File: src/rtl/atm_session_ctrl.sv
// ---------------------------------------------------------------------------
// atm_session_ctrl
//   Runs one card session from insertion to ejection. It checks the PIN with a
//   retry limit, serves an operation menu (withdraw / deposit / inquiry / exit),
//   updates the session balance and asks whether another service is wanted.
//   An internal inactivity timer ejects the card if the customer stops
//   responding. The card is kept after too many wrong PINs.
//
// Parameters
//   BAL_W        width of balance and amount
//   TIMEOUT_CYC  idle cycles allowed in PIN / MENU / MORE (>= 2)
//   PIN_TRIES    wrong PINs allowed before the card is retained (1..7)
//   WD_LIMIT     maximum cumulative withdrawal per session
//
// Ports
//   clk, rst       clock, asynchronous active-low reset
//   card_in        card inserted pulse (IDLE only); acct_balance sampled with it
//   pin_valid      PIN entry strobe, pin_ok qualifies it
//   op_valid       operation strobe, op / amount sampled with it
//   svc_valid      "another service?" answer strobe, svc_more qualifies it
//   balance        session balance register
//   balance_we     one-cycle write-back strobe (balance already updated)
//   op_done        one-cycle pulse, operation completed successfully
//   error          one-cycle pulse, operation or session error
//   err_code       last error code, visible with the error pulse, held after it
//   card_out       one-cycle pulse, card ejected
//   card_retained  one-cycle pulse, card kept
//   busy           high in every state except IDLE
// ---------------------------------------------------------------------------
module atm_session_ctrl #(
  parameter int BAL_W       = 20,
  parameter int TIMEOUT_CYC = 1000,
  parameter int PIN_TRIES   = 3,
  parameter int WD_LIMIT    = 5000
) (
  input  logic             clk,
  input  logic             rst,
  input  logic             card_in,
  input  logic [BAL_W-1:0] acct_balance,
  input  logic             pin_valid,
  input  logic             pin_ok,
  input  logic             op_valid,
  input  logic [1:0]       op,
  input  logic [BAL_W-1:0] amount,
  input  logic             svc_valid,
  input  logic             svc_more,
  output logic [BAL_W-1:0] balance,
  output logic             balance_we,
  output logic             op_done,
  output logic             error,
  output logic [2:0]       err_code,
  output logic             card_out,
  output logic             card_retained,
  output logic             busy
);

  typedef enum logic [2:0] {
    S_IDLE,
    S_PIN,
    S_MENU,
    S_EXEC,
    S_MORE,
    S_EJECT,
    S_RETAIN
  } state_t;

  localparam int               TMR_W     = $clog2(TIMEOUT_CYC);
  localparam logic [TMR_W-1:0] TMR_LAST  = TMR_W'(TIMEOUT_CYC - 1);
  localparam logic [2:0]       TRIES_MAX = 3'(PIN_TRIES);
  localparam logic [BAL_W:0]   WD_LIM    = (BAL_W + 1)'(WD_LIMIT);

  localparam logic [2:0] E_NONE  = 3'd0;
  localparam logic [2:0] E_PIN   = 3'd1;
  localparam logic [2:0] E_FUNDS = 3'd2;
  localparam logic [2:0] E_LIMIT = 3'd3;
  localparam logic [2:0] E_OVFL  = 3'd4;
  localparam logic [2:0] E_ZERO  = 3'd5;
  localparam logic [2:0] E_TMO   = 3'd6;

  state_t             state_reg,      state_next;
  logic [BAL_W-1:0]   balance_reg,    balance_next;
  logic [BAL_W-1:0]   wd_sum_reg,     wd_sum_next;
  logic [2:0]         tries_reg,      tries_next;
  logic [TMR_W-1:0]   timer_reg,      timer_next;
  logic [2:0]         err_code_reg,   err_code_next;
  logic [1:0]         op_reg,         op_next;
  logic [BAL_W-1:0]   amount_reg,     amount_next;
  logic               balance_we_reg, balance_we_next;

  logic [2:0]         err_now;
  logic               strobe;
  logic               tmr_expired;
  logic [BAL_W:0]     dep_sum;
  logic [BAL_W:0]     wd_total;

  // Both sums are one bit wider so the carry / limit test cannot wrap.
  assign dep_sum     = {1'b0, balance_reg} + {1'b0, amount_reg};
  assign wd_total    = {1'b0, wd_sum_reg} + {1'b0, amount_reg};
  assign tmr_expired = (timer_reg == TMR_LAST);

  always_ff @(posedge clk or negedge rst) begin
    if (!rst) begin
      state_reg      <= S_IDLE;
      balance_reg    <= '0;
      wd_sum_reg     <= '0;
      tries_reg      <= '0;
      timer_reg      <= '0;
      err_code_reg   <= E_NONE;
      op_reg         <= '0;
      amount_reg     <= '0;
      balance_we_reg <= 1'b0;
    end else begin
      state_reg      <= state_next;
      balance_reg    <= balance_next;
      wd_sum_reg     <= wd_sum_next;
      tries_reg      <= tries_next;
      timer_reg      <= timer_next;
      err_code_reg   <= err_code_next;
      op_reg         <= op_next;
      amount_reg     <= amount_next;
      balance_we_reg <= balance_we_next;
    end
  end

  always_comb begin
    state_next      = state_reg;
    balance_next    = balance_reg;
    wd_sum_next     = wd_sum_reg;
    tries_next      = tries_reg;
    timer_next      = timer_reg;
    err_code_next   = err_code_reg;
    op_next         = op_reg;
    amount_next     = amount_reg;
    balance_we_next = 1'b0;
    op_done         = 1'b0;
    error           = 1'b0;
    err_now         = E_NONE;
    strobe          = 1'b0;

    case (state_reg)
      S_IDLE: begin
        err_code_next = E_NONE;
        if (card_in) begin
          state_next   = S_PIN;
          balance_next = acct_balance;
          tries_next   = '0;
          wd_sum_next  = '0;
        end
      end

      S_PIN: begin
        if (pin_valid) begin
          strobe = 1'b1;
          if (pin_ok) begin
            state_next = S_MENU;
          end else begin
            error      = 1'b1;
            err_now    = E_PIN;
            tries_next = tries_reg + 3'd1;
            if (tries_next == TRIES_MAX) state_next = S_RETAIN;
          end
        end else if (tmr_expired) begin
          error      = 1'b1;
          err_now    = E_TMO;
          state_next = S_EJECT;
        end
      end

      S_MENU: begin
        if (op_valid) begin
          strobe      = 1'b1;
          op_next     = op;
          amount_next = amount;
          state_next  = (op == 2'b11) ? S_EJECT : S_EXEC;
        end else if (tmr_expired) begin
          error      = 1'b1;
          err_now    = E_TMO;
          state_next = S_EJECT;
        end
      end

      S_EXEC: begin
        state_next = S_MORE;
        case (op_reg)
          2'b00: begin
            if (amount_reg == '0) begin
              error   = 1'b1;
              err_now = E_ZERO;
            end else if (amount_reg > balance_reg) begin
              error   = 1'b1;
              err_now = E_FUNDS;
            end else if (wd_total > WD_LIM) begin
              error   = 1'b1;
              err_now = E_LIMIT;
            end else begin
              op_done         = 1'b1;
              balance_next    = balance_reg - amount_reg;
              wd_sum_next     = wd_total[BAL_W-1:0];
              balance_we_next = 1'b1;
            end
          end
          2'b01: begin
            if (amount_reg == '0) begin
              error   = 1'b1;
              err_now = E_ZERO;
            end else if (dep_sum[BAL_W]) begin
              error   = 1'b1;
              err_now = E_OVFL;
            end else begin
              op_done         = 1'b1;
              balance_next    = dep_sum[BAL_W-1:0];
              balance_we_next = 1'b1;
            end
          end
          // Inquiry; exit never reaches EXEC.
          default: op_done = 1'b1;
        endcase
      end

      S_MORE: begin
        if (svc_valid) begin
          strobe     = 1'b1;
          state_next = svc_more ? S_MENU : S_EJECT;
        end else if (tmr_expired) begin
          error      = 1'b1;
          err_now    = E_TMO;
          state_next = S_EJECT;
        end
      end

      // The code is cleared on the way back to IDLE so IDLE always reads 0.
      S_EJECT: begin
        state_next    = S_IDLE;
        err_code_next = E_NONE;
      end

      S_RETAIN: begin
        state_next    = S_IDLE;
        err_code_next = E_NONE;
      end

      default: state_next = S_IDLE;
    endcase

    if (error) err_code_next = err_now;

    // Restart the idle count on any state change or consumed strobe.
    if ((state_next != state_reg) || strobe) begin
      timer_next = '0;
    end else if ((state_reg == S_PIN) || (state_reg == S_MENU) || (state_reg == S_MORE)) begin
      timer_next = timer_reg + TMR_W'(1);
    end else begin
      timer_next = '0;
    end
  end

  // Forward the fresh code so it is visible in the same cycle as the pulse.
  assign err_code      = error ? err_now : err_code_reg;
  assign balance       = balance_reg;
  assign balance_we    = balance_we_reg;
  assign card_out      = (state_reg == S_EJECT);
  assign card_retained = (state_reg == S_RETAIN);
  assign busy          = (state_reg != S_IDLE);

endmodule

File: config.mk
export PLATFORM = asap7
export DESIGN_NAME = atm_session_ctrl
export DESIGN_NICKNAME = d
export VERILOG_FILES = /design/src/rtl/atm_session_ctrl.sv
export SDC_FILE = /design/constraint.sdc
export NUM_CORES = 1
export LEC_CHECK = 0
export ABC_AREA = 1
export BUFFER_PORTS_ARGS = -buffer_cell BUFx2_ASAP7_75t_R
export CORE_MARGIN = 1
export CORE_UTILIZATION = 35
export CORNER = TC
export CTS_CLUSTER_DIAMETER = 25
export CTS_CLUSTER_SIZE = 20
export DETAILED_ROUTE_END_ITERATION = 6
export GPL_ROUTABILITY_DRIVEN = 0
export PLACE_DENSITY = 0.6
export SLEW_MARGIN = 20
export SYNTH_ARGS = -nofsm -noshare
export SYNTH_HDL_FRONTEND = slang
export SYNTH_SLANG_ARGS = --single-unit
File: constraint.sdc
# times in ps, capacitances in fF
create_clock -name clk -period 595 [get_ports clk]
set_clock_uncertainty 10 [all_clocks]
set_input_delay 119 -clock clk [delete_from_list [all_inputs] [get_ports clk]]
set_output_delay 119 -clock clk [all_outputs]
set_load 1 [all_outputs]
==> results of run 1 <==
[cell usage in the layout, fill, tap and decap left out, drive strengths merged, types with 21 or more instances in the layout]
| master | count |
|---|---|
| TIEHI | 82 |
| NOR2 | 105 |
| OAI21 | 72 |
| AOI21 | 58 |
| OA21 | 30 |
| XOR2 | 30 |
| INV | 162 |
| DFFASRHQN | 82 |
| AND2 | 69 |
| AND3 | 38 |
| AO21 | 83 |
| BUF | 138 |
| XNOR2 | 21 |
| NAND2 | 140 |
[metrics by stage]
step	util [%]	hold slack, ps	worst slack [ps]
global route	39.7	50.0	-112
CTS	39.6	49.0	-88.8
global placement	39.1	49.9	-12.1
floorplan	-	48.0	2.24
finish	39.7	48.9	-80.0
detailed placement	39.1	50.1	-18.8
[power groups by stage]
stage | Combinational, mW | Sequential (mW) | Clock [mW]
floorplan | 1.02 | 0.248 | 0
global placement | 1.13 | 0.277 | 0
detailed placement | 1.14 | 0.278 | 0
CTS | 1.14 | 0.274 | 0.110
global route | 1.20 | 0.278 | 0.115
finish | 1.14 | 0.273 | 0.108
[cells by family after synthesis]
logic type / share of synthesized area [%]
and+or+nand+nor: 31.3
AOI/OAI and AO/OA: 24.1
buffers and inverters: 9.83
DFF: 26.0
xor gates and xnor gates: 6.87
adders and majority gates: 1.90
other: 0.0365
[worst max-delay path by stage]
stage	slack, ps	cells after the start	startpoint	end
floorplan	2	18	amount_reg[0]	op_done
global placement	-12	18	amount_reg[0]	op_done
detailed placement	-19	18	amount_reg[0]	op_done
CTS	-89	18	amount_reg[0]	op_done
global route	-112	18	amount_reg[0]	op_done
finish	-80	18	amount_reg[0]	op_done
[layer usage]
layer  up-vias  wire, um  share of wire, %  global-route usage [%]
M2        4997      1170                43                    19.9
M3         357      1310                48                    16.2
M4          43       201               7.4                    1.99
M5           0        51               1.9                    1.55
M1        3519         -                 -                       -
M6           0         0                 0                       0
M7           -         0                 0                       0
[final cells by class]
class,instances,area (um2)
Clock buffer,12,1.40
Tap cell,136,3.97
Sequential cell,82,31.1
Timing Repair Buffer,126,10.2
Clock inverter,3,0.262
Inverter,159,7.17
Fill cell,1773,204
Tie cell,82,3.59
Multi-Input combinational cell,734,76.9
[critical path, stage by stage, from the launching register on]
cell and delay, ps:
DFFASRHQNx1 65, INVx1 19, NAND2x1 16, FAx1 23, INVx1 19, FAx1 35, FAx1 32, AND2x2 29
OAI22x1 17, NOR2x1 19, OAI21x1 19, AOI21x1 14, OR2x2 26, AO21x2 32, NAND3x2 27, NOR2x2 14
OR2x2 25, AO21x1 23, BUFx3 19
[timing repair]
| action | in CTS | in global routing |
|---|---|---|
| gates cloned | 0 | 0 |
| setup endpoints to repair | 5 | 5 |
| pin swaps | 10 | 1 |
| endpoints found under the hold margin | 0 | 0 |
| setup buffers | 2 | 2 |
| resized for setup | 6 | 0 |
==> results.cfg, run 1 <==
[min_path]
hold_start = err_code_reg[1]
hold_path_class = reg -> reg
worstHoldPathCells = 1
hold_end = err_code_reg[1]

[power_and_ir_drop]
power_mw = 1.52
power.density_nw_per_um2 = 11300
power.switching_mw = 0.773
vdd_drop_max_mv = 2.95
comb_power_share_pct = 75.0
clockPowerShare_pct = 7.1
swShare_pct = 50.8
p_int_mw = 0.749
power_frac_seq_pct = 17.9
p_leak_nw = 101

[run]
cap_violations = 0

[synthesis]
syn-instance-count = 1023
synth_area_um2 = 120
seq_area_frac_synth_pct = 26.0
yosys.area.top_type = DFFASRHQNx1
yosys.area.top_type_share_pct = 26.0
ys_ff_latch = 82
ys.flop_type = DFFASRHQNx1
synth_area_leaders = DFFASRHQNx1 26%, NAND2x1 9.9%, NOR2x1 7.2%
async_flop_share_pct = 100
yosysMostFrequentCell = INVx1
avgSynthCellArea_um2 = 0.117
ys_types = 42
ys_warn_count = 1
netlist_top_cells_count = 144 x INVx1, 136 x NAND2x1, 98 x NOR2x1

[cts]
htreeDepth = 3
cts_inserted_buffers = 9
clkSinkCount = 82
clock-root-buffer = BUFx4
clock_latency_ps = 70
clock_path_buffers = 2
cts.clk_slew.worst_paths_ps = 27
ctsHoldBuffers = 0
cts_tree = built

[placed_design]
io_buffer_count = 78
place.detailed.hpwl_mm = 2.20
place_area_um2 = 132
dp_cells = 1315

[setup_path]
start_kind = flop
rr_worst_depth = 20
path_class = reg -> out
arrival_ps = 546
r2r_setup_slack_ps = 53
crit_path_end_kind = output port
reg2reg_from = amount_reg[0]
cp_max_fo = 4
crit_required_ps = 466
r2r_end = wd_sum_reg[11]

[drt]
via_count = 8916
drc_errors = 0
drtPass1Iterations = 3
antenna_left = 0
drt_iter0_drc = 153
wirelength_mm = 2.73
wl_per_cell_um = 2.05
vias_per_cell = 6.68

[sta]
fin_crit_ps = 675
worst_slack_ps = -80.0
totalNegativeSetupSlack_ps = -370
setup_violations = 5
fmax_mhz = 1480
worst_slew_pin_slew_ps = 220
finalHoldViolations = 0
worst_slew_margin_rel_pct = 31.2
slew_violations = 0
rsz0062_at_grt = true
timing.final.crit_share_pct = 113

[grt]
grt_use_total_pct = 8.15
grt_pass1_wl_mm = 4.26
grt_start_max_net_pins = 43
grt_overflow_total = 0
grt_pass1_vias = 8327

[floorplan]
core_um2 = 339
die_area_um2 = 420
die_x_um = 20.5
start_util_pct = 35.3
die_y_um = 20.5
ios = 79
num_rows = 68

[layout]
final_cells = 1334
area_growth_pct = 12.4
num_antenna_cells = 0
fin_area_um2 = 135
drive_gt1_share_pct = 28.0
fin_nets = 1250

[run_status]
status = complete, but fails checks
failed_checks = setup timing
(Power assumes the default switching activity.)
==> inputs of run 2 (changes only) <==
PLACE_DENSITY = 0.62   (was 0.6)
==> run 2 against run 1 <==
The flow still finishes with violations (setup timing). Combinational power hardly changed. Global-route usage is 0.17 points higher. Critical path depth unchanged. Core utilization up 0.12 points. Clock power up 6%. Sequential power increased by 2%. Count of clock-buffer cells in the layout is 1 higher. First-iteration DRC count shrank 1.3%. Sequential cell count stayed put. Die area stayed put. Critical path type unchanged. Largest power group unchanged.
==> results.cfg, run 2 (synthesis gave the netlist of run 1 again) <==
[placed_design]
dp_cells = 1316
place_area_um2 = 133
place.detailed.hpwl_mm = 2.18
io_buffer_count = 78
preCtsSetupSlack_ps = -12.2

[sta]
worst_slack_ps = -83.9
setup_violations = 5
worst_slew_margin_rel_pct = 44.2
fmax_mhz = 1470
worst_slew_pin_slew_ps = 178
finalHoldViolations = 0
timing.final.crit_share_pct = 114
rsz0062_at_grt = true
fin_hold_ws_ps = 24.8
slew_violations = 0
fin_crit_ps = 679
totalNegativeSetupSlack_ps = -382

[floorplan]
start_util_pct = 35.3
die_y_um = 20.5
die_area_um2 = 420
num_rows = 68
core_um2 = 339
die_x_um = 20.5
ios = 79

[grt]
grtUsagem2_pct = 20.3
m3_usage_pct = 16.8
grt_use_total_pct = 8.32
use_m4_pct = 1.81
grt_overflow_total = 0
busiest_layer = M2
grt_pass1_vias = 8352
grt_pass1_wl_mm = 4.35
grt_start_max_net_pins = 82

[power_and_ir_drop]
p_int_mw = 0.761
p_leak_nw = 102
comb_power_share_pct = 74.6
swShare_pct = 50.6
power_frac_seq_pct = 18.0
clockPowerShare_pct = 7.4
power_mw = 1.54
vdd_drop_max_mv = 2.89
power.switching_mw = 0.779
power.density_nw_per_um2 = 11400

[drt]
wl_m2_mm = 1.17
drtPass1Iterations = 3
drc_errors = 0
wl_m3_mm = 1.35
antenna_left = 0
wl_m4_um = 218
vias_per_cell = 6.77
drt_iter0_drc = 151
via_count = 9057
wl_per_cell_um = 2.08
wirelength_mm = 2.78

[layout]
area_growth_pct = 12.7
final_cells = 1338
nFillCells = 1835
final_core_util_pct = 39.8
mostFrequentLayoutCell = INVx1
fin_nets = 1253
fin_area_um2 = 135
num_antenna_cells = 0
mostFrequentLayoutCells = 144 x INVx1, 135 x NAND2x1, 98 x NOR2x1, 82 x DFFASRHQNx1, 82 x TIEHIx1
drive_gt1_share_pct = 28.3

[setup_path]
rr_worst_depth = 21
endpoint = op_done
start_kind = flop
arrival_ps = 550
crit_required_ps = 466
reg2reg_from = amount_reg[0]
crit_path_end_kind = output port
r2r_end = wd_sum_reg[4]
path_class = reg -> out
crit_start = amount_reg[0]
cp_max_fo = 4
r2r_setup_slack_ps = 33

[cts]
clock_latency_ps = 69
cts_inserted_buffers = 9
htreeDepth = 3
clock_path_buffers = 2
cts_tree = built
clkSinkCount = 82
ctsHoldBuffers = 0
cts.clk_slew.worst_paths_ps = 28
clock-root-buffer = BUFx4

[run_status]
failed_checks = setup timing
status = complete, but fails checks

[run]
cap_violations = 0

[min_path]
hold_path_class = in -> async
==> run 2: final cells by class <==
cell class                      count  area [um2]  area share (%)
Clock inverter                      3       0.233           0.173
Tap cell                          136        3.97            2.94
Tie cell                           82        3.59            2.66
Timing Repair Buffer              129        10.5            7.74
Multi-Input combinational cell    734        76.9            57.0
Clock buffer                       13        1.57            1.17
Sequential cell                    82        31.1            23.0
Inverter                          159        7.17            5.31
==> run 2: per-layer routing <==
metal | up-vias | share of wire (%)
M2 | 5087 | 42
M5 | 0 | 1.6
M7 | - | 0
M1 | 3525 | -
M6 | 0 | 0
M3 | 396 | 49
M4 | 49 | 7.8
==> run 2: critical path: stages (launching register included) <==
cell and delay, ps:
DFFASRHQNx1 65, INVx1 19, NAND2x1 17, FAx1 24
INVx1 19, FAx1 39, FAx1 29, AND2x2 30
OAI22x1 17, NOR2x1 20, OAI21x1 19, AOI21x1 13
OR2x2 26, AO21x2 32, NAND3x2 23, NOR2x2 14
OR2x2 25, AO21x1 24, BUFx3 19
==> run 2: how the worst min path moves through the flow <==
stage	start	to	slack [ps]	cells after the start
final	rst	balance[15]	25	1
after global routing	rst	balance[15]	18	1
after CTS	rst	balance[15]	22	1
after detailed placement	err_code_reg[0]	err_code_reg[0]	50	1
after global placement	err_code_reg[1]	err_code_reg[1]	49	1
after floorplan	err_code_reg[1]	err_code_reg[1]	48	1
==> run 2: repair_timing <==
action                     4_1_cts  5_1_grt
setup endpoints to repair        5        5
setup buffers                    4        2
pin swaps                       12       10
gates resized for setup          6        0
==> run 2: power by group through the flow <==
stage / clock (mW) / sequential (mW) / combinational (mW)
2_1_floorplan: 0 / 0.248 / 1.02
3_3_place_gp: 0 / 0.282 / 1.13
3_5_place_dp: 0 / 0.282 / 1.14
4_1_cts: 0.116 / 0.278 / 1.15
5_1_grt: 0.122 / 0.282 / 1.21
6_report: 0.114 / 0.278 / 1.15
==> inputs of run 3 (changes only) <==
ABC_AREA = default   (was 1)
==> run 3 against run 2 <==
The flow still finishes with violations (setup timing). Synthesized cell count fell by 10%. Routed wire length is 4.7% higher. First-iteration DRC count up 64%. Critical path depth unchanged. Total power is 16% higher. Design area rose by 2.3%. Via count up 4.3%. Hold slack better by 29 ps. Critical endpoint is now err_code[0].
==> results.cfg, run 3 <==
[synthesis]
synth_area_leaders = DFFASRHQNx1 26%, AO21x1 6.6%, XNOR2x2 5.7%
ys_ff_latch = 82
ys.flop_type = DFFASRHQNx1
yosys.area.top_type = DFFASRHQNx1
yosysMostFrequentCell = AO21x1
netlist_top_cells_count = 90 x AO21x1, 82 x DFFASRHQNx1, 70 x INVx1
ys_types = 49
avgSynthCellArea_um2 = 0.129
synth_area_um2 = 119
async_flop_share_pct = 100
yosys.area.top_type_share_pct = 26.2
ys_warn_count = 1
seq_area_frac_synth_pct = 26.2
syn-instance-count = 920

[run_status]
status = complete, but fails checks
failed_checks = setup timing

[floorplan]
num_rows = 67
ios = 79
core_um2 = 332
die_area_um2 = 416
die_x_um = 20.4
start_util_pct = 35.7
die_y_um = 20.4

[setup_path]
r2r_setup_slack_ps = 4
cp_max_fo = 3
crit_start = amount_reg[0]
r2r_end = balance[18]
arrival_ps = 587
start_kind = flop
path_class = reg -> out
crit_path_end_kind = output port
rr_worst_depth = 17
endpoint = err_code[0]
reg2reg_from = amount_reg[0]
crit_required_ps = 466

[sta]
worst_slew_pin_slew_ps = 189
worst_slew_margin_rel_pct = 40.9
rsz0062_at_grt = true
fin_crit_ps = 716
fmax_mhz = 1400
timing.final.crit_share_pct = 120
slew_violations = 0
finalHoldViolations = 0
setup_violations = 5
worst_slack_ps = -121
fin_hold_ws_ps = 54.0
totalNegativeSetupSlack_ps = -568

[drt]
wl_m2_mm = 1.15
wirelength_mm = 2.91
drc_errors = 0
wl_m4_um = 283
wl_m3_mm = 1.42
antenna_left = 0
wl_per_cell_um = 2.32
vias_per_cell = 7.51
drt_iter0_drc = 247
route.top_layer_used = M5
via_count = 9448
drtPass1Iterations = 4

[placed_design]
place.detailed.hpwl_mm = 2.15
io_buffer_count = 78

[run]
cap_violations = 0

[layout]
mostFrequentLayoutCell = AO21x1
drive_gt1_share_pct = 44.4
fin_nets = 1175
num_antenna_cells = 0
seq_area_um2 = 31.1
multi_input_area_um2 = 79.0
mostFrequentLayoutCells = 88 x AO21x1, 83 x BUFx3, 82 x DFFASRHQNx1, 82 x TIEHIx1, 73 x BUFx2
area_growth_pct = 16.4
nFillCells = 1683

[grt]
grt_start_max_net_pins = 83
grt_pass1_wl_mm = 4.46
grt_overflow_total = 0
grt_use_total_pct = 8.51
grt_pass1_vias = 8377

[power_and_ir_drop]
p_leak_nw = 108
power.density_nw_per_um2 = 12900
vdd_drop_max_mv = 3.23

[cts]
clock_latency_ps = 71
clock-root-buffer = BUFx4
clkSinkCount = 82
cts_tree = built
htreeDepth = 3
cts_inserted_buffers = 9
clock_path_buffers = 2
cts.clk_slew.worst_paths_ps = 31

[min_path]
hold_path_class = in -> reg
==> run 3: cell types whose count changed after synthesis, sizes merged, moves of 18 or more <==
| cell | delta |
|---|---|
| AOI21 | -49 |
| BUF | +18 |
| INV | -88 |
| MAJ | +28 |
| NAND2 | -89 |
| NOR2 | -64 |
| OAI21 | -45 |
| OR2 | +39 |
| OR4 | +20 |
| XNOR2 | +23 |
==> run 3: worst min-delay path by stage <==
| stage | start | endpoint | depth (start not counted) |
|---|---|---|---|
| 4_1_cts | amount[4] | amount_reg[4] | 2 |
| 2_1_floorplan | wd_sum_reg[3] | wd_sum_reg[3] | 1 |
| 3_3_place_gp | wd_sum_reg[3] | wd_sum_reg[3] | 1 |
| 6_report | amount[1] | amount_reg[1] | 2 |
| 5_1_grt | amount[4] | amount_reg[4] | 2 |
| 3_5_place_dp | wd_sum_reg[3] | wd_sum_reg[3] | 1 |
==> run 3: metal layers <==
| metal | vias to the layer above | track usage, % |
|---|---|---|
| M1 | 3519 | - |
| M2 | 5387 | 20.2 |
| M3 | 486 | 16.9 |
| M4 | 56 | 2.33 |
| M5 | 0 | 1.92 |
| M6 | 0 | 0 |
| M7 | - | 0 |
==> run 3: layout make-up <==
type | count | area share [%]
Timing Repair Buffer | 172 | 10.8
Sequential cell | 82 | 22.5
Tap cell | 134 | 2.83
Clock inverter | 6 | 0.940
Inverter | 71 | 2.29
Tie cell | 82 | 2.60
Multi-Input combinational cell | 701 | 57.2
Clock buffer | 10 | 0.813
==> run 3: report_power, final <==
group | total, mW | switching, mW | internal [mW]
logic | 1.38 | 0.648 | 0.736
registers | 0.289 | 0.0761 | 0.213
clock network | 0.112 | 0.0705 | 0.0416
==> run 3: repair_timing <==
| item | in CTS | in global routing |
|---|---|---|
| setup buffers | 5 | 3 |
| hold buffers | 0 | 0 |
| cloned | 0 | 3 |
| gates resized for setup | 11 | 15 |
| endpoints found under the setup margin | 25 | 28 |
| pin swaps | 7 | 3 |
==> run 3: kinds of logic after synthesis <==
group	count (synthesis)	synth area share [%]
flip-flops	82	26.2
AO/OA/AOI/OAI	259	25.6
adder cells (fa/ha/maj)	42	5.02
buffers and inverters	136	7.23
XOR/XNOR	79	10.7
AND/OR/NAND/NOR	321	25.2
other	1	0.0369
==> run 3: critical path, cell delays in order, from the launching register on <==
cell and delay [ps]:
DFFASRHQNx1 76, INVx4 15, NAND2x2 10, FAx1 21
INVx1 20, FAx1 37, FAx1 34, MAJx2 35
OA21x2 18, AO32x1 36, AO21x1 29, AO21x1 28
AO221x1 42, BUFx3 25, NAND2x1 10, OA21x2 25
OAI21x1 11, AO21x1 26, BUFx3 18
==> run 3: through the flow <==
step / util (%) / instances / setup slack [ps] / total power [mW] / area (um2)
floorplan: - / 1001 / -32.1 / 1.43 / 122
global placement: 40.4 / 1231 / -45.2 / 1.65 / 134
detailed placement: 40.4 / 1231 / -48.3 / 1.65 / 134
CTS: 41.3 / 1252 / -128 / 1.77 / 137
global route: 41.6 / 1258 / -144 / 1.86 / 138
finish: 41.6 / 1258 / -121 / 1.79 / 138
